## src/rtl/wb_master.sv

```systemverilog
// Single-outstanding Wishbone classic master: core load/store requests become WB cycles.
// Optional ACK timeout abort is compiled in when WB_TIMEOUT_EN is defined.
module wb_master #(
    parameter int ADDR_WIDTH     = 32,
    parameter int DATA_WIDTH     = 32,
    parameter int TIMEOUT_CYCLES = 255
) (
    input  logic                    clk_i,
    input  logic                    rst_i,
    input  logic                    req_i,
    input  logic                    we_i,
    input  logic [1:0]              size_i,
    input  logic [ADDR_WIDTH-1:0]   addr_i,
    input  logic [DATA_WIDTH-1:0]   wdata_i,
    output logic                    ready_o,
    output logic                    done_o,
    output logic [DATA_WIDTH-1:0]   rdata_o,
    output logic                    err_o,
    output logic [ADDR_WIDTH-1:0]   ADR_O,
    output logic [DATA_WIDTH-1:0]   DAT_O,
    input  logic [DATA_WIDTH-1:0]   DAT_I,
    output logic                    WE_O,
    output logic [DATA_WIDTH/8-1:0] SEL_O,
    output logic                    STB_O,
    output logic                    CYC_O,
    input  logic                    ACK_I
);

    typedef enum logic [1:0] {IDLE, WAIT_ACK, RELEASE} state_t;

    state_t                    state_q, state_d;
    logic                      stb_q, stb_d;
    logic                      we_q, we_d;
    logic [DATA_WIDTH/8-1:0]   sel_q, sel_d;
    logic [ADDR_WIDTH-1:0]     adr_q, adr_d;
    logic [DATA_WIDTH-1:0]     dat_q, dat_d;
    logic [1:0]                size_q, size_d;
    logic                      ready_q, ready_d;
    logic                      done_q, done_d;
    logic [DATA_WIDTH-1:0]     rdata_q, rdata_d;

`ifdef WB_TIMEOUT_EN
    localparam int CNT_W = $clog2(TIMEOUT_CYCLES + 1);
    logic [CNT_W-1:0]          cnt_q, cnt_d;
    logic                      err_q, err_d;
`endif

    function automatic logic [DATA_WIDTH/8-1:0] sel_for(input logic [1:0] size, input logic [1:0] a);
        case (size)
            2'b00:   sel_for = 4'b0001 << a;
            2'b01:   sel_for = a[1] ? 4'b1100 : 4'b0011;
            default: sel_for = 4'b1111;
        endcase
    endfunction

    function automatic logic [DATA_WIDTH-1:0] lanes_for(input logic [1:0] size, input logic [DATA_WIDTH-1:0] w);
        case (size)
            2'b00:   lanes_for = {4{w[7:0]}};
            2'b01:   lanes_for = {2{w[15:0]}};
            default: lanes_for = w;
        endcase
    endfunction

    function automatic logic [DATA_WIDTH-1:0] extract(input logic [1:0] size, input logic [1:0] a,
                                                      input logic [DATA_WIDTH-1:0] d);
        logic [DATA_WIDTH-1:0] shifted;
        case (size)
            2'b00: begin
                shifted = d >> {a, 3'b000};
                extract = {24'd0, shifted[7:0]};
            end
            2'b01: begin
                shifted = d >> {a[1], 4'b0000};
                extract = {16'd0, shifted[15:0]};
            end
            default: extract = d;
        endcase
    endfunction

    always_comb begin
        state_d = state_q;
        stb_d   = stb_q;
        we_d    = we_q;
        sel_d   = sel_q;
        adr_d   = adr_q;
        dat_d   = dat_q;
        size_d  = size_q;
        ready_d = ready_q;
        done_d  = 1'b0;
        rdata_d = rdata_q;
`ifdef WB_TIMEOUT_EN
        cnt_d   = cnt_q;
        err_d   = err_q;
`endif
        case (state_q)
            IDLE: begin
                ready_d = 1'b1;
                if (req_i) begin
                    state_d = WAIT_ACK;
                    stb_d   = 1'b1;
                    ready_d = 1'b0;
                    we_d    = we_i;
                    adr_d   = addr_i;
                    sel_d   = sel_for(size_i, addr_i[1:0]);
                    dat_d   = we_i ? lanes_for(size_i, wdata_i) : '0;
                    size_d  = size_i;
`ifdef WB_TIMEOUT_EN
                    cnt_d   = '0;
`endif
                end
            end
            WAIT_ACK: begin
                // ACK is checked first so it wins over a coincident timeout
                if (ACK_I) begin
                    state_d = RELEASE;
                    stb_d   = 1'b0;
                    we_d    = 1'b0;
                    sel_d   = '0;
                    done_d  = 1'b1;
                    if (!we_q)
                        rdata_d = extract(size_q, adr_q[1:0], DAT_I);
`ifdef WB_TIMEOUT_EN
                    err_d   = 1'b0;
                end else if (cnt_q == CNT_W'(TIMEOUT_CYCLES - 1)) begin
                    state_d = RELEASE;
                    stb_d   = 1'b0;
                    we_d    = 1'b0;
                    sel_d   = '0;
                    done_d  = 1'b1;
                    err_d   = 1'b1;
                    rdata_d = '0;
                end else begin
                    cnt_d   = cnt_q + 1'b1;
`endif
                end
            end
            RELEASE: begin
                // a still-high ACK belongs to the finished transfer; wait it out
                if (!ACK_I) begin
                    state_d = IDLE;
                    ready_d = 1'b1;
                end
            end
            default: state_d = IDLE;
        endcase
    end

    always_ff @(posedge clk_i) begin
        if (rst_i) begin
            state_q <= IDLE;
            stb_q   <= 1'b0;
            we_q    <= 1'b0;
            sel_q   <= '0;
            adr_q   <= '0;
            dat_q   <= '0;
            size_q  <= 2'b00;
            ready_q <= 1'b1;
            done_q  <= 1'b0;
            rdata_q <= '0;
`ifdef WB_TIMEOUT_EN
            cnt_q   <= '0;
            err_q   <= 1'b0;
`endif
        end else begin
            state_q <= state_d;
            stb_q   <= stb_d;
            we_q    <= we_d;
            sel_q   <= sel_d;
            adr_q   <= adr_d;
            dat_q   <= dat_d;
            size_q  <= size_d;
            ready_q <= ready_d;
            done_q  <= done_d;
            rdata_q <= rdata_d;
`ifdef WB_TIMEOUT_EN
            cnt_q   <= cnt_d;
            err_q   <= err_d;
`endif
        end
    end

    assign ready_o = ready_q;
    assign done_o  = done_q;
    assign rdata_o = rdata_q;
    assign ADR_O   = adr_q;
    assign DAT_O   = dat_q;
    assign WE_O    = we_q;
    assign SEL_O   = sel_q;
    assign STB_O   = stb_q;
    assign CYC_O   = stb_q;
`ifdef WB_TIMEOUT_EN
    assign err_o   = err_q;
`else
    assign err_o   = 1'b0;
`endif

endmodule

```

## config.mk

```make
export PLATFORM = ihp-sg13g2
export DESIGN_NAME = wb_master
export DESIGN_NICKNAME = d
export VERILOG_FILES = /design/src/rtl/wb_master.sv
export SDC_FILE = /design/constraint.sdc
export NUM_CORES = 1
export LEC_CHECK = 0
export ABC_AREA = 0
export BUFFER_PORTS_ARGS = -buffer_cell sg13g2_buf_2
export CAP_MARGIN = 20
export CORE_AREA = 20 20 155 158
export DETAILED_ROUTE_END_ITERATION = 10
export DIE_AREA = 0 0 175 178
export PLACE_DENSITY = 0.94
export SLEW_MARGIN = 30
export SYNTH_ARGS = -nofsm -noshare
export SYNTH_HDL_FRONTEND = slang
export SYNTH_SLANG_ARGS = --single-unit
```

## constraint.sdc

```tcl
create_clock -name clk_i -period 3.1 [get_ports clk_i]
set_input_delay 0.62 -clock clk_i [delete_from_list [all_inputs] [get_ports clk_i]]
set_output_delay 0.62 -clock clk_i [all_outputs]
set_load 0.03 [all_outputs]
```

## ihp-sg13g2_excerpts/config.mk

```make
# Some lines of ihp-sg13g2/config.mk
# A value set with ?= is a default, which the design's own settings replace.
export DONT_USE_CELLS += \
sg13g2_lgcp_1 \
sg13g2_sighold \
sg13g2_slgcp_1 \
sg13g2_dfrbp_2
export IO_PLACER_V ?= Metal2
export IO_PLACER_H ?= Metal3
export MIN_ROUTING_LAYER    ?= Metal2
export MAX_ROUTING_LAYER    ?= Metal5
```

## ihp-sg13g2_excerpts/tech.lef

```lef
# Some lines of ihp-sg13g2/lef/sg13g2_tech.lef
LAYER Metal1
  TYPE ROUTING ;
  DIRECTION HORIZONTAL ;
  PITCH 0.42 ;
  WIDTH 0.16 ;
END Metal1
LAYER Metal2
  TYPE ROUTING ;
  DIRECTION VERTICAL ;
  PITCH 0.48 ;
  WIDTH 0.20 ;
END Metal2
LAYER Metal3
  TYPE ROUTING ;
  DIRECTION HORIZONTAL ;
  PITCH 0.42 ;
  WIDTH 0.20 ;
END Metal3
LAYER Metal4
  TYPE ROUTING ;
  DIRECTION VERTICAL ;
  PITCH 0.48 ;
  WIDTH 0.20 ;
END Metal4
LAYER Metal5
  TYPE ROUTING ;
  DIRECTION HORIZONTAL ;
  PITCH 0.42 ;
  WIDTH 0.20 ;
END Metal5
# Some lines of ihp-sg13g2/lef/sg13g2_stdcell.lef
SITE CoreSite
  CLASS CORE ;
  SIZE 0.48 BY 3.78 ;
END CoreSite
```

## ihp-sg13g2_excerpts/setRC.tcl

```tcl
# Some lines of ihp-sg13g2/setRC.tcl
# kohm/um and pF/um, for estimates until the routed wires are extracted.
set_layer_rc -layer Metal2 -resistance 2.53519E-03 -capacitance 1.69121E-04
set_layer_rc -layer Metal3 -resistance 1.54329E-03 -capacitance 1.82832E-04
set_layer_rc -layer Metal4 -resistance 6.31424E-04 -capacitance 1.66454E-04
set_layer_rc -layer Metal5 -resistance 6.84051E-04 -capacitance 8.57431E-05
set_wire_rc -signal -resistance 2.07259E-03 -capacitance 1.73072E-04
set_wire_rc -clock -resistance 2.48603E-03 -capacitance 1.44812E-04
```

## ihp-sg13g2_excerpts/cells.lib

```liberty
/* Parts of the Liberty data used for synthesis and timing (excerpt, values as in the source).
   Cells: for some kinds of gate, the type with the most total area after synthesis (run 1). It also
   covers part of the worst setup path after synthesis (run 1). Some of that path's arcs have their
   delay table, in full. Where several tables fit an arc's edges, the slowest sets its delay; tables
   that set no delay on this path are left out. Other cells, attributes and tables are omitted. */
/* ihp-sg13g2/lib/sg13g2_stdcell_typ_1p20V_25C.lib */
library (sg13g2_stdcell_typ_1p20V_25C) {
  delay_model : table_lookup;
  capacitive_load_unit (1,pf);
  leakage_power_unit : "1pW";
  time_unit : "1ns";
  voltage_unit : "1V";
  input_threshold_pct_fall : 50;
  input_threshold_pct_rise : 50;
  nom_temperature : 25;
  nom_voltage : 1.2;
  output_threshold_pct_fall : 50;
  output_threshold_pct_rise : 50;
  slew_lower_threshold_pct_fall : 20;
  slew_lower_threshold_pct_rise : 20;
  slew_upper_threshold_pct_fall : 80;
  slew_upper_threshold_pct_rise : 80;
  operating_conditions (sg13g2_stdcell_typ_1p20V_25C) {
    process : 1;
    temperature : 25;
    voltage : 1.2;
  }
  lu_table_template (TIMING_DELAY_7x7ds1) {
    variable_1 : input_net_transition;
    variable_2 : total_output_net_capacitance;
  }
  cell (sg13g2_a21oi_1) {
    area : 9.072;
    cell_leakage_power : 114.477;
    pin (Y) {
      direction : "output";
      function : "!((A1*A2)+B1)";
      max_capacitance : 0.3;
    }
    pin (A1) {
      direction : "input";
      capacitance : 0.00301392;
    }
    pin (A2) {
      direction : "input";
      capacitance : 0.00304949;
    }
    pin (B1) {
      direction : "input";
      capacitance : 0.00287829;
    }
  }
  cell (sg13g2_buf_2) {
    area : 9.072;
    pin (X) {
      direction : "output";
      function : "A";
      max_capacitance : 0.6;
      timing () {
        related_pin : "A";
        timing_sense : positive_unate;
        timing_type : combinational;
        cell_rise (TIMING_DELAY_7x7ds1) {
          index_1 ("0.0186, 0.0966, 0.174, 0.3294, 0.6408, 1.263, 2.5074");
          index_2 ("0.001, 0.0468, 0.078, 0.1296, 0.216, 0.36, 0.6");
          values ( \
            "0.0560683, 0.126202, 0.169967, 0.241918, 0.362315, 0.562233, 0.895548", \
            "0.0935084, 0.164723, 0.20844, 0.280341, 0.400506, 0.601202, 0.934418", \
            "0.117733, 0.190429, 0.234213, 0.306203, 0.42641, 0.626761, 0.960431", \
            "0.152792, 0.229717, 0.272788, 0.344359, 0.46425, 0.664215, 0.997503", \
            "0.200937, 0.287749, 0.330368, 0.401223, 0.520785, 0.719891, 1.05289", \
            "0.26609, 0.368462, 0.411913, 0.48229, 0.601108, 0.800279, 1.13212", \
            "0.354724, 0.48041, 0.528316, 0.600564, 0.719995, 0.917843, 1.24889" \
          );
        }
      }
    }
    pin (A) {
      direction : "input";
      capacitance : 0.00261926;
    }
  }
  cell (sg13g2_dfrbpq_1) {
    area : 48.9888;
    cell_leakage_power : 510.516;
    pin (Q) {
      direction : "output";
      function : "IQ";
      max_capacitance : 0.3;
    }
    pin (CLK) {
      direction : "input";
      capacitance : 0.00276968;
    }
    pin (D) {
      direction : "input";
      capacitance : 0.00141962;
    }
    pin (RESET_B) {
      direction : "input";
      capacitance : 0.00508666;
    }
    ff (IQ,IQN) {
      clear : "RESET_B'";
      clocked_on : "CLK";
      next_state : "D";
    }
  }
  cell (sg13g2_mux2_1) {
    area : 18.144;
    pin (X) {
      direction : "output";
      function : "(!S*A0)+(S*A1)";
      max_capacitance : 0.3;
      timing () {
        related_pin : "S";
        timing_sense : negative_unate;
        timing_type : combinational;
        when : "(A0 * !A1)";
        cell_fall (TIMING_DELAY_7x7ds1) {
          index_1 ("0.0186, 0.0966, 0.174, 0.3294, 0.6408, 1.263, 2.5074");
          index_2 ("0.001, 0.0234, 0.039, 0.0648, 0.108, 0.18, 0.3");
          values ( \
            "0.138607, 0.204684, 0.240811, 0.299048, 0.395457, 0.555442, 0.821987", \
            "0.171992, 0.237997, 0.274246, 0.332492, 0.428918, 0.58914, 0.855724", \
            "0.193266, 0.259153, 0.295551, 0.353757, 0.450214, 0.610351, 0.876965", \
            "0.223782, 0.289763, 0.326061, 0.384371, 0.480781, 0.640974, 0.90745", \
            "0.268417, 0.334422, 0.370815, 0.429111, 0.525507, 0.685743, 0.952196", \
            "0.330238, 0.396961, 0.433315, 0.491585, 0.588106, 0.748273, 1.01484", \
            "0.412935, 0.481315, 0.517845, 0.576458, 0.672935, 0.833431, 1.0999" \
          );
        }
      }
    }
    pin (A0) {
      direction : "input";
      capacitance : 0.00278055;
    }
    pin (A1) {
      direction : "input";
      capacitance : 0.00288461;
    }
    pin (S) {
      direction : "input";
      capacitance : 0.00505031;
    }
  }
  cell (sg13g2_nand2_1) {
    area : 7.2576;
    cell_leakage_power : 81.2456;
    pin (Y) {
      direction : "output";
      function : "!(A*B)";
      max_capacitance : 0.3;
    }
    pin (A) {
      direction : "input";
      capacitance : 0.00288593;
    }
    pin (B) {
      direction : "input";
      capacitance : 0.00297812;
    }
  }
  cell (sg13g2_nor2_1) {
    area : 7.2576;
    pin (Y) {
      direction : "output";
      function : "!(A+B)";
      max_capacitance : 0.3;
      timing () {
        related_pin : "B";
        timing_sense : negative_unate;
        timing_type : combinational;
        cell_fall (TIMING_DELAY_7x7ds1) {
          index_1 ("0.0186, 0.0966, 0.174, 0.3294, 0.6408, 1.263, 2.5074");
          index_2 ("0.001, 0.0234, 0.039, 0.0648, 0.108, 0.18, 0.3");
          values ( \
            "0.0219387, 0.0737406, 0.108211, 0.165142, 0.260506, 0.419373, 0.68405", \
            "0.0431965, 0.119781, 0.157191, 0.215366, 0.310773, 0.469518, 0.734276", \
            "0.0545436, 0.154157, 0.198188, 0.261703, 0.359724, 0.518755, 0.783124", \
            "0.0688692, 0.205559, 0.262306, 0.339533, 0.449556, 0.615191, 0.880689", \
            "0.0873237, 0.280785, 0.358076, 0.459941, 0.597672, 0.790102, 1.0737", \
            "0.10902, 0.384406, 0.495475, 0.63532, 0.822689, 1.06863, 1.40788", \
            "0.131103, 0.515321, 0.67762, 0.882984, 1.14255, 1.48329, 1.92656" \
          );
        }
      }
    }
    pin (A) {
      direction : "input";
      capacitance : 0.00304068;
    }
    pin (B) {
      direction : "input";
      capacitance : 0.00291906;
    }
  }
}
```

* Cells and area after synthesis (run 1), for the excerpt's cell types *
instances and area
  cell type         count  area (um^2)
  dfrbpq_1          108    5,290.8
  nand2_1           104    754.8
  a21oi_1           72     653.2
  mux2_1            24     435.5
  nor2_1            22     159.7
  buf_2             8      72.6
  other types (22)  230    2,677.7
  all cells         568    10,044.1

* Slew, load and delay along the worst setup path after synthesis (run 1) *
No wires, ideal clock.

start of the path
  path type = input -> register
  input arrival = 0.6200 ns

arc by arc
  cell type  pins     transitions   input transition (ns)  output load (pF)  arc delay (ns)
  buf_4      A -> X   fall -> fall  0.0000                 0.0410            0.0811
  nor2_1     A -> Y   fall -> rise  0.0450                 0.0027            0.0599
  buf_2      A -> X   rise -> rise  0.0467                 0.0470            0.1404
  mux2_1     S -> X   rise -> fall  0.1047                 0.0029            0.1798
  a22oi_1    B1 -> Y  fall -> rise  0.0345                 0.0030            0.0751
  nor2_1     B -> Y   rise -> fall  0.0677                 0.0014            0.0366

end of the path
  arrival = 1.1929 ns
  required time = 2.9762 ns
  path slack = 1.7833 ns

==> metrics.md, run 1 <==
| Metric | Value |
|---|---|
| Largest fanout on the critical path | `8` |
| Post_cts resized | `0` |
| Syn_area_per_cell | `17.7 um2` |
| Cell mode on critical path | `buf_1` |
| # clock sinks | `about 110` |
| DIE HEIGHT | `178 um` |
| Largest net degree at the start of global routing | `17` |
| Avg WL per Cell | `between 20 and 30 um` |
| Hold buffers post-CTS | `0` |
| Slowest stage delay, CP | `about 0.18 ns` |
| DR vias | `5085` |
| Initial antenna violation count | `0` |
| Synthesized flop and latch total | `roughly 110` |
| GRT Max-Usage Layer | `Metal2` |
| FF-to-FF End | `DAT_O[0]` |
| Grt Metal2 use | `0.264` |
| Setup bufs post-CTS | `0` |
| Total global routing track utilization | `0.104` |
| Slew Viols, Final | `0` |
| Die W | `~180 um` |
| Final hold viol count | `0` |
| Number of cell rows | `35` |
| R2R depth | `7` |
| Root buf cell | `buf_4` |
| Crit path capture type | `register` |
| WHS | `slightly below 0.3 ns` |
| Ports | `between 200 and 250` |
| CP max-delay cell | `buf_1` |
| Area delta synth->final | `26.9%` |
| Dpl cells | `between 800 and 900` |
| CTS clock-pin slew for the worst setup and hold paths | `0.04 ns` |
| Die area | `31200 um2` |
| Post-DP HPWL | `around 21000 um` |
| Final routed DRC violation total | `0` |
| Synth top area share | `0.527` |
| Layout cell share with drive strength beyond 1 | `0.254` |
| Final ANT Viol Nets | `0` |
| Storage cell area | `roughly 5300 um2` |
| Wire length of the first global-routing pass | `between 30000 and 40000 um` |
| Worst r2r src | `state_q[1]` |
| CP cell instances | `buf_2 -> nand3b_1 -> nor2_2 -> buf_1 -> buf_1 -> buf_1 -> nand3_1 -> a21oi_1` |
| CTS tree | `done` |
| RSZ-0062 raised after global routing | `no` |
| Port Buffers | `207` |
| Setup Crit Path Kind | `in -> reg` |
| Ratio of final minimum period to clock period | `0.498` |
| Tap Cells | `0` |
| Top_reg_cell synth | `dfrbpq_1` |
| Metal4 GRT Util | `0.00325` |
| Hold Path Class | `reg -> reg` |
| Vias in the first global route | `5261` |
| Max-fanout violation count | `1` |
| Failing checks | `fanout limit` |
| LEAKAGE | `392 nW` |
| Worst hold stages | `2` |
| Final setup violation count | `0` |
| Seq/Total Area, Yosys | `0.527` |
| Via/cell ratio | `~5.6` |
| Clock Path Buffers | `2` |
| Total negative setup slack | `0 ns` |
| Clock latency on the worst-skew pair | `0.33 ns` |
| Max Cap Viol | `0` |
| Total gr overflow | `0` |
| Achievable Freq | `between 600 and 700 MHz` |
| Area of the multi-input gates | `a little under 4000 um2` |
| Nets | `between 1000 and 1500` |
| Initial DRT Pass Iterations | `5` |
| Pwr Density | `approximately 250 nW/um2` |
| Post-Syn Area | `around 10000 um2` |
| CTS H-Tree Depth | `4` |
| Layout Skew | `between 0.004 and 0.005 ns` |
| Startpoint Class | `input pin` |
| Data required, critical path | `~3.3 ns` |
| Initial DRC count | `240` |
| Worst reg2reg setup slack | `approximately 1.6 ns` |
| GP Congestion | `0.607` |
| Cell variety after synth | `28` |
| Min-Delay Endpoint | `DAT_O[1]` |
| Min cycle time layout | `1.54 ns` |
| Worst slew pin tran | `0.407 ns` |
| VDD IR-drop max | `approximately 0.0044 V` |
| Cell taking the most area after synthesis | `dfrbpq_1` |
| Layout Cells excl Fill | `a little over 900` |
| Filler Cell Count | `820` |
| Status | `finished with violations` |
| HP Start | `DAT_O[1]` |
| DRT Wirelength | `approximately 25000 um` |
| Metal3 GRT Util | `0.164` |
| Initial Utilization | `0.565` |
| Pre-CTS WS | `about 1.2 ns` |
| Mapped Cells | `between 500 and 600` |
| Worst EP arrival | `roughly 1.8 ns` |
| Core area | `between 15000 and 20000 um2` |
| CTS Buf Count | `17` |
| Post-route worst setup slack | `around 1.6 ns` |
| Antenna diode count | `0` |
| Slew margin rel. | `0.838` |
| Synth top area cells | `dfrbpq_1 53%, nand2_1 7.5%, a21oi_1 6.5%, mux2_1 4.3%, buf_8 3.1%` |
| Ys Warns | `1` |
-- layer usage --
metal / routed length, um / vias to the layer above
Metal1: - / 2607
Metal2: 12800 / 2335
Metal3: 11000 / 141
Metal4: 846 / 2
Metal5: 9 / -
-- cell type report --
type | count | share of cell area
sequential | 108 | 0.415
clock inverter | 4 | 0.00171
multi-input combinational | 397 | 0.306
timing repair buffer | 268 | 0.182
clock buffer | 17 | 0.0308
inverter | 5 | 0.00214
tie | 109 | 0.0621
-- power by group --
part / total (W) / switching (W) / internal [W]
logic: 0.000398 / 0.000247 / 0.000151
clock network: 0.000729 / 0.000335 / 0.000393
registers: 0.00200 / 0.0000270 / 0.00197
total: 0.00312 / 0.000610 / 0.00251
-- cell usage after synthesis, types with 2 or more instances --
cell type and number:
nand2b_2 3, buf_8 13, a21o_1 19, and3_1 8
nand3b_1 20, buf_2 8, buf_4 14, a22oi_1 10
inv_1 5, dfrbpq_1 108, nor2b_1 12, nor2_1 22
nand2_1 104, nand2b_1 12, o21ai_1 27, nor2_2 3
mux2_1 24, a21oi_1 72, buf_16 2, a221oi_1 16
nand3_1 32, nor3_1 10, buf_1 19
-- critical path, delay by kind of cell --
family          cells  cell delay (ns)
compound gates      1             0.10
buf+inv             4             0.59
simple gates        3             0.43
-- registers in the layout, summed over array words and instances, names as in the netlist --
register,cells
state_q,2
rdata_o,32
CYC_O,1
size_q,2
ADR_O,32
done_o,1
SEL_O,4
DAT_O,32
ready_o,1
WE_O,1
-- through the flow --
stage / instance area (um2) / util / power [W]
after floorplan: 10800 / - / 0.00229
after global placement: 12300 / 0.693 / 0.00240
after detailed placement: 12300 / 0.693 / 0.00241
after CTS: 12700 / 0.717 / 0.00313
after global routing: 12700 / 0.717 / 0.00321
final: 12700 / 0.717 / 0.00312
-- cell usage in the layout, fill, tap and decap left out, types with 20 or more instances in the layout --
| master | count |
|---|---|
| dfrbpq_1 | 108 |
| mux2_1 | 24 |
| nand2_1 | 104 |
| tiehi | 108 |
| nor2_1 | 22 |
| buf_1 | 61 |
| nand3b_1 | 20 |
| nand3_1 | 32 |
| a21oi_1 | 72 |
| buf_2 | 207 |
| o21ai_1 | 27 |
-- worst max path at each step --
stage / from / endpoint / slack [ns] / cells past startpoint
finish: ACK_I / rdata_o[27] / 1.56 / 8
global route: state_q[1] / DAT_O[3] / 1.46 / 7
CTS: ADR_O[1] / ADR_O[1] / 1.56 / 2
detailed placement: ACK_I / rdata_o[27] / 1.24 / 8
global placement: ACK_I / rdata_o[27] / 1.28 / 8
floorplan: size_i[1] / DAT_O[15] / 1.78 / 6
-- cells by family after synthesis --
logic type | synth area share
other | 0.00145
muxes | 0.0434
xor gates and xnor gates | 0.00145
and+or+nand+nor | 0.196
buffers and inverters | 0.0835
AOI/OAI and AO/OA | 0.147
DFF | 0.527
No activity file was read; power rests on OpenSTA's default activity.
==> run 2: changes to the inputs <==
Settings changed: ABC_AREA 0 to 1, CORE_AREA 20 20 155 158 to 20 20 159 162, DIE_AREA 0 0 175 178 to 0 0 179 182, PLACE_DENSITY 0.94 to 0.87.
Clock period 3.1 ns to 1.6 ns, I/O delays scaled along.
==> run 2 against run 1 <==
Net effect: the run still ends with fanout limit unresolved; clock-buffer cell count unchanged; critical endpoint is now DAT_O[14]; worst setup slack got worse by 1.3 ns; global-route usage decreased by 0.71 points; sequential power increased by 95%; largest cell class unchanged; first-iteration DRC count increased by 34%; critical path depth decreased by 1; clock skew about the same; via count increased by 1.0%; largest power group unchanged; design area increased by 2.4%; wire length decreased by 4.8%.
==> metrics.md, run 2 <==
| Metric | Value |
|---|---|
| Internal power component | `approximately 0.0056 W` |
| Port Buffers | `207` |
| Avg WL per Cell | `24.1 um` |
| Status | `finished with violations` |
| Setup bufs post-CTS | `0` |
| Pwr Density | `roughly 530 nW/um2` |
| Setup Crit Path Kind | `reg -> reg` |
| Die W | `179 um` |
| Achievable Freq | `between 700 and 800 MHz` |
| Cell taking the most area after synthesis | `dfrbpq_1` |
| Seq/Total Area, Yosys | `0.551` |
| Most frequent cells in the layout | `213 x buf_2, 122 x nand2_1, 108 x dfrbpq_1, 108 x tiehi, 92 x a21oi_1` |
| Syn_area_per_cell | `~15 um2` |
| Initial antenna violation count | `0` |
| Max Cap Viol | `0` |
| Clock Path Buffers | `2` |
| FF-to-FF End | `DAT_O[14]` |
| Most frequent cell after synthesis | `nand2_1` |
| Total gr overflow | `0` |
| Ys Warns | `1` |
| GP Congestion | `between 0.5 and 0.6` |
| Failing checks | `fanout limit` |
| Antenna diode count | `0` |
| Cell variety after synth | `24` |
| Synth top area cells | `dfrbpq_1 55%, nand2_1 9.2%, a21oi_1 8.7%, o21ai_1 6.0%, nand3_1 4.8%` |
| Top_reg_cell synth | `dfrbpq_1` |
| Core area | `~19000 um2` |
| Root buf cell | `buf_8` |
| DRT Wirelength | `approximately 24000 um` |
| Vias in the first global route | `about 5300` |
| Worst EP arrival | `about 1.5 ns` |
| Crit path capture type | `register` |
| # clock sinks | `between 100 and 150` |
| R2R depth | `7` |
| LEAKAGE | `~440 nW` |
| Post-DP HPWL | `roughly 20000 um` |
| Critical Path End | `DAT_O[14]` |
| Switch Pwr | `between 0.001 and 0.0015 W` |
| Tap Cells | `0` |
| Worst reg2reg setup slack | `roughly 0.28 ns` |
| Post_cts resized | `0` |
| Synth top area share | `0.551` |
| Wire length of the first global-routing pass | `roughly 35000 um` |
| Hold buffers post-CTS | `0` |
| Number of cell rows | `36` |
| CTS clock-pin slew for the worst setup and hold paths | `roughly 0.03 ns` |
| Post-route worst setup slack | `0.282 ns` |
| Die area | `around 33000 um2` |
| Via/cell ratio | `5.27` |
| Synth cell count leaders | `122 x nand2_1, 108 x dfrbpq_1, 92 x a21oi_1` |
| Largest fanout on the critical path | `8` |
| Initial DRC count | `between 300 and 400` |
| Slew Viols, Final | `0` |
| CTS H-Tree Depth | `4` |
| Total global routing track utilization | `0.0972` |
| Initial DRT Pass Iterations | `4` |
| Worst slew pin tran | `about 0.33 ns` |
| Pre-CTS WS | `roughly 0.21 ns` |
| Sw frac | `0.191` |
| Final ANT Viol Nets | `0` |
| Min cycle time layout | `about 1.3 ns` |
| Hold Path Class | `in -> reg` |
| DR vias | `about 5000` |
| Ports | `~210` |
| Clock latency on the worst-skew pair | `0.30 ns` |
| Max-fanout violation count | `1` |
| DIE HEIGHT | `about 180 um` |
| Clock power share | `0.326` |
| CTS Buf Count | `17` |
| Data required, critical path | `between 1.5 and 2 ns` |
| Nets | `roughly 1100` |
| Synthesized flop and latch total | `roughly 110` |
| Total negative setup slack | `0 ns` |
| RSZ-0062 raised after global routing | `no` |
| Gate power share | `0.113` |
| VDD IR-drop max | `0.00643 V` |
| Slew margin rel. | `0.867` |
| Sequential Power Share | `0.561` |
| Layout cell share with drive strength beyond 1 | `0.249` |
| Ratio of final minimum period to clock period | `0.824` |
| Most common cell after layout, fill and taps aside | `buf_2` |
| Post-Syn Area | `9610 um2` |
| Final setup violation count | `0` |
| Critical Path Start | `state_q[1]` |
| Initial Utilization | `0.509` |
| Worst r2r src | `state_q[1]` |
| Largest net degree at the start of global routing | `17` |
| Mapped Cells | `621` |
| Area delta synth->final | `35.8%` |
| Layout Skew | `approximately 0.0043 ns` |
| CTS tree | `done` |
| Final hold viol count | `0` |
| Final routed DRC violation total | `0` |
| Startpoint Class | `register` |
-- run 2: cell types whose count changed after synthesis, moves of 16 or more --
cell      delta
inv_1       +53
o21ai_1     +37
mux2_1      -24
a21oi_1     +20
a21o_1      -19
buf_2       +19
nand3_1     +19
nand3b_1    -19
nand2_1     +18
a221oi_1    -16
-- run 2: per-layer routing --
layer,GRT usage,vias up,routed length [um]
Metal5,0,-,12
Metal4,0.00436,2,1130
Metal3,0.147,168,9960
Metal2,0.249,2235,12400
Metal1,-,2732,-
-- run 2: layout make-up --
cell class                      count  area, um2
Timing Repair Buffer              274       2390
Sequential cell                   108       5290
Multi-Input combinational cell    402       3450
Clock inverter                      4       21.8
Clock buffer                       17        749
Inverter                           61        352
Tie cell                          109        791
Fill cell                         961       5830
-- run 2: kinds of logic (layout without fill, tap and decap cells) --
| family | after synthesis | in the layout | synth area share |
|---|---|---|---|
| simple gates | 222 | 222 | 0.185 |
| compound gates | 180 | 180 | 0.174 |
| buf+inv | 109 | 356 | 0.0887 |
| flops | 108 | 108 | 0.551 |
| other cells | 2 | 109 | 0.00151 |
-- run 2: critical path, cell delays in order (launching register included) --
cell and delay [ns]:
dfrbpq_1 0.25, nand3b_1 0.12, buf_1 0.15, buf_1 0.18
buf_1 0.16, buf_1 0.17, nand2_1 0.08, a21oi_1 0.09
-- run 2: worst min path at each step --
stage | startpoint | to | slack [ns] | depth (start not counted)
2_1_floorplan | size_q[0] | size_q[0] | 0.31 | 2
3_3_place_gp | SEL_O[0] | SEL_O[0] | 0.29 | 2
3_5_place_dp | DAT_O[8] | DAT_O[8] | 0.30 | 2
4_1_cts | addr_i[11] | ADR_O[11] | 0.17 | 3
5_1_grt | addr_i[26] | ADR_O[26] | 0.16 | 3
6_report | addr_i[11] | ADR_O[11] | 0.19 | 3
-- run 2: power groups by stage --
stage	clock [W]	combinational, W	sequential (W)
after global routing	0.00240	0.000865	0.00391
after CTS	0.00231	0.000782	0.00390
after floorplan	0	0.000353	0.00405
after detailed placement	0	0.000778	0.00394
final	0.00227	0.000784	0.00390
after global placement	0	0.000764	0.00393
-- run 2: through the flow --
stage | std cells | area [um2] | hold slack (ns) | util | power (W)
3_5_place_dp | 954 | 12300 | 0.298 | 0.650 | 0.00471
6_report | 975 | 13000 | 0.186 | 0.691 | 0.00695
2_1_floorplan | 728 | 10400 | 0.309 | - | 0.00441
3_3_place_gp | 954 | 12300 | 0.294 | 0.650 | 0.00470
5_1_grt | 975 | 13000 | 0.164 | 0.691 | 0.00718
4_1_cts | 975 | 13000 | 0.168 | 0.691 | 0.00700
==> run 3: changes to the inputs <==
Clock period 1.6 ns to 1.29 ns, I/O delays scaled along.
==> run 3 against run 2 <==
Net effect: the run still ends with fanout limit unresolved; wire length is 1.2% higher; design area increased by 0.32%; core utilization grew 0.22 points; clock power rose by 23%; flip-flop and latch count is the same; total power grew 24%; combinational power increased by 26%; non-clock buffer count increased by 5; critical path depth shrank 1; clock-buffer cell count did not move; worst hold slack worse by 0.059 ns; critical endpoint is now DAT_O[26].
==> metrics.md, run 3 (synthesis gave the netlist of run 2 again) <==
| Metric | Value |
|---|---|
| Status | `finished with violations` |
| Failing checks | `fanout limit` |
| Initial DRC count | `259` |
| Area delta synth->final | `36.2%` |
| Crit path capture type | `register` |
| Dpl cell area | `about 12000 um2` |
| Layout Skew | `between 0.003 and 0.004 ns` |
| Final routed DRC violation total | `0` |
| Via/cell ratio | `~5.4` |
| Antenna diode count | `0` |
| CTS tree | `done` |
| Top sig layer | `Metal4` |
| Ports | `approximately 210` |
| Layout cell share with drive strength beyond 1 | `0.256` |
| Port Buffers | `about 210` |
| CTS clock-pin slew for the worst setup and hold paths | `around 0.030 ns` |
| Startpoint Class | `register` |
| CTS H-Tree Depth | `4` |
| Worst EP arrival | `approximately 1.3 ns` |
| CP cell instances | `nand3b_1 -> nor2b_1 -> buf_1 -> buf_1 -> nand2_1 -> a21oi_1` |
| Metal2 Wirelength | `12500 um` |
| Worst r2r src | `state_q[1]` |
| Min-Delay Endpoint | `ADR_O[10]` |
| Most frequent cells in the layout | `221 x buf_2, 122 x nand2_1, 108 x dfrbpq_1, 108 x tiehi, 92 x a21oi_1` |
| Min cycle time layout | `roughly 1.1 ns` |
| Most common cell after layout, fill and taps aside | `buf_2` |
| Ratio of final minimum period to clock period | `0.869` |
| Slew margin rel. | `0.865` |
| Final ANT Viol Nets | `0` |
| Cell mode on critical path | `buf_1` |
| LEAKAGE | `around 440 nW` |
| Tap Cells | `0` |
| Hold buffers post-CTS | `0` |
| Nets | `1081` |
| VDD IR-drop max | `approximately 0.0071 V` |
| DR WL Metal4 | `around 1300 um` |
| Clock Path Buffers | `2` |
| Metal3 wire len | `~10000 um` |
| Initial DRT Pass Iterations | `4` |
| RSZ-0062 raised after global routing | `no` |
| Worst slew pin tran | `about 0.34 ns` |
| Largest fanout on the critical path | `8` |
| GP Congestion | `0.589` |
| Total gr overflow | `0` |
| Worst reg2reg setup slack | `between 0.15 and 0.2 ns` |
| Core area | `roughly 19000 um2` |
| Post-DP HPWL | `between 15000 and 20000 um` |
| Data required, critical path | `between 1 and 1.5 ns` |
| Max-fanout violation count | `1` |
| # clock sinks | `108` |
| Power, Total | `between 0.008 and 0.009 W` |
| Post_cts resized | `0` |
| FF-to-FF End | `DAT_O[26]` |
| Number of cell rows | `36` |
| Initial Utilization | `0.509` |
| CTS Buf Count | `17` |
| Final hold viol count | `0` |
| Avg WL per Cell | `about 24 um` |
| Slowest stage delay, CP | `around 0.24 ns` |
| CP max-delay cell | `dfrbpq_1` |
| Finished Cell Area | `around 13000 um2` |
| Setup bufs post-CTS | `0` |
| DRT Wirelength | `around 24000 um` |
| Total negative setup slack | `0 ns` |
| Hold Path Class | `in -> reg` |
| Clock latency on the worst-skew pair | `~0.29 ns` |
| HP Start | `addr_i[10]` |
| Pwr Density | `around 660 nW/um2` |
| Total global routing track utilization | `0.0993` |
| Wire length of the first global-routing pass | `36400 um` |
| Final setup violation count | `0` |
| Slew Viols, Final | `0` |
| DIE HEIGHT | `between 150 and 200 um` |
| Setup Crit Path Kind | `reg -> reg` |
| R2R depth | `6` |
| Initial antenna violation count | `0` |
| Vias in the first global route | `5476` |
| Root buf cell | `buf_8` |
| Max Cap Viol | `0` |
| Die area | `32600 um2` |
| Worst hold stages | `3` |
| DR vias | `5254` |
| WHS | `~0.13 ns` |
| Largest net degree at the start of global routing | `17` |
| Die W | `around 180 um` |
| Achievable Freq | `892 MHz` |
run 3: worst max-delay path by stage:
stage / startpoint / slack (ns) / cells past startpoint / to
final: state_q[1] / 0.17 / 6 / DAT_O[26]
after global placement: ACK_I / 0.15 / 9 / rdata_o[0]
after CTS: state_q[1] / 0.18 / 6 / DAT_O[26]
after global routing: state_q[1] / 0.03 / 6 / DAT_O[6]
after detailed placement: ACK_I / 0.09 / 8 / rdata_o[25]
after floorplan: ADR_O[0] / 0.34 / 6 / rdata_o[3]
run 3: stage by stage:
step	setup WS (ns)	cells	utilization
final	0.170	980	0.693
after floorplan	0.341	728	-
after global routing	0.0333	980	0.693
after CTS	0.177	980	0.693
after detailed placement	0.0910	959	0.653
after global placement	0.154	959	0.653
run 3: routing by layer:
layer	GRT usage	vias up
Metal4	0.00803	0
Metal2	0.249	2333
Metal1	-	2742
Metal3	0.151	179
Metal5	0	-
run 3: layout make-up:
type	instances	area, um2
repair buffers	279	2430
clock inverters	4	21.8
clock buffers	17	749
tie cells	109	791
multi-input cells	402	3450
fillers	926	5790
flip-flops and latches	108	5290
inverters	61	352
run 3: critical path, delay by kind of cell (launching register included):
kind | cells | cell delay [ns]
buffers and inverters | 2 | 0.31
AO/OA/AOI/OAI | 1 | 0.08
AND/OR/NAND/NOR | 3 | 0.36
flip-flops | 1 | 0.24
run 3: power breakdown:
| part | total [W] | switching [W] | internal, W |
|---|---|---|---|
| Sequential | 0.00484 | 0.0000741 | 0.00477 |
| Combinational | 0.000985 | 0.000634 | 0.000351 |
| Clock | 0.00279 | 0.000929 | 0.00186 |
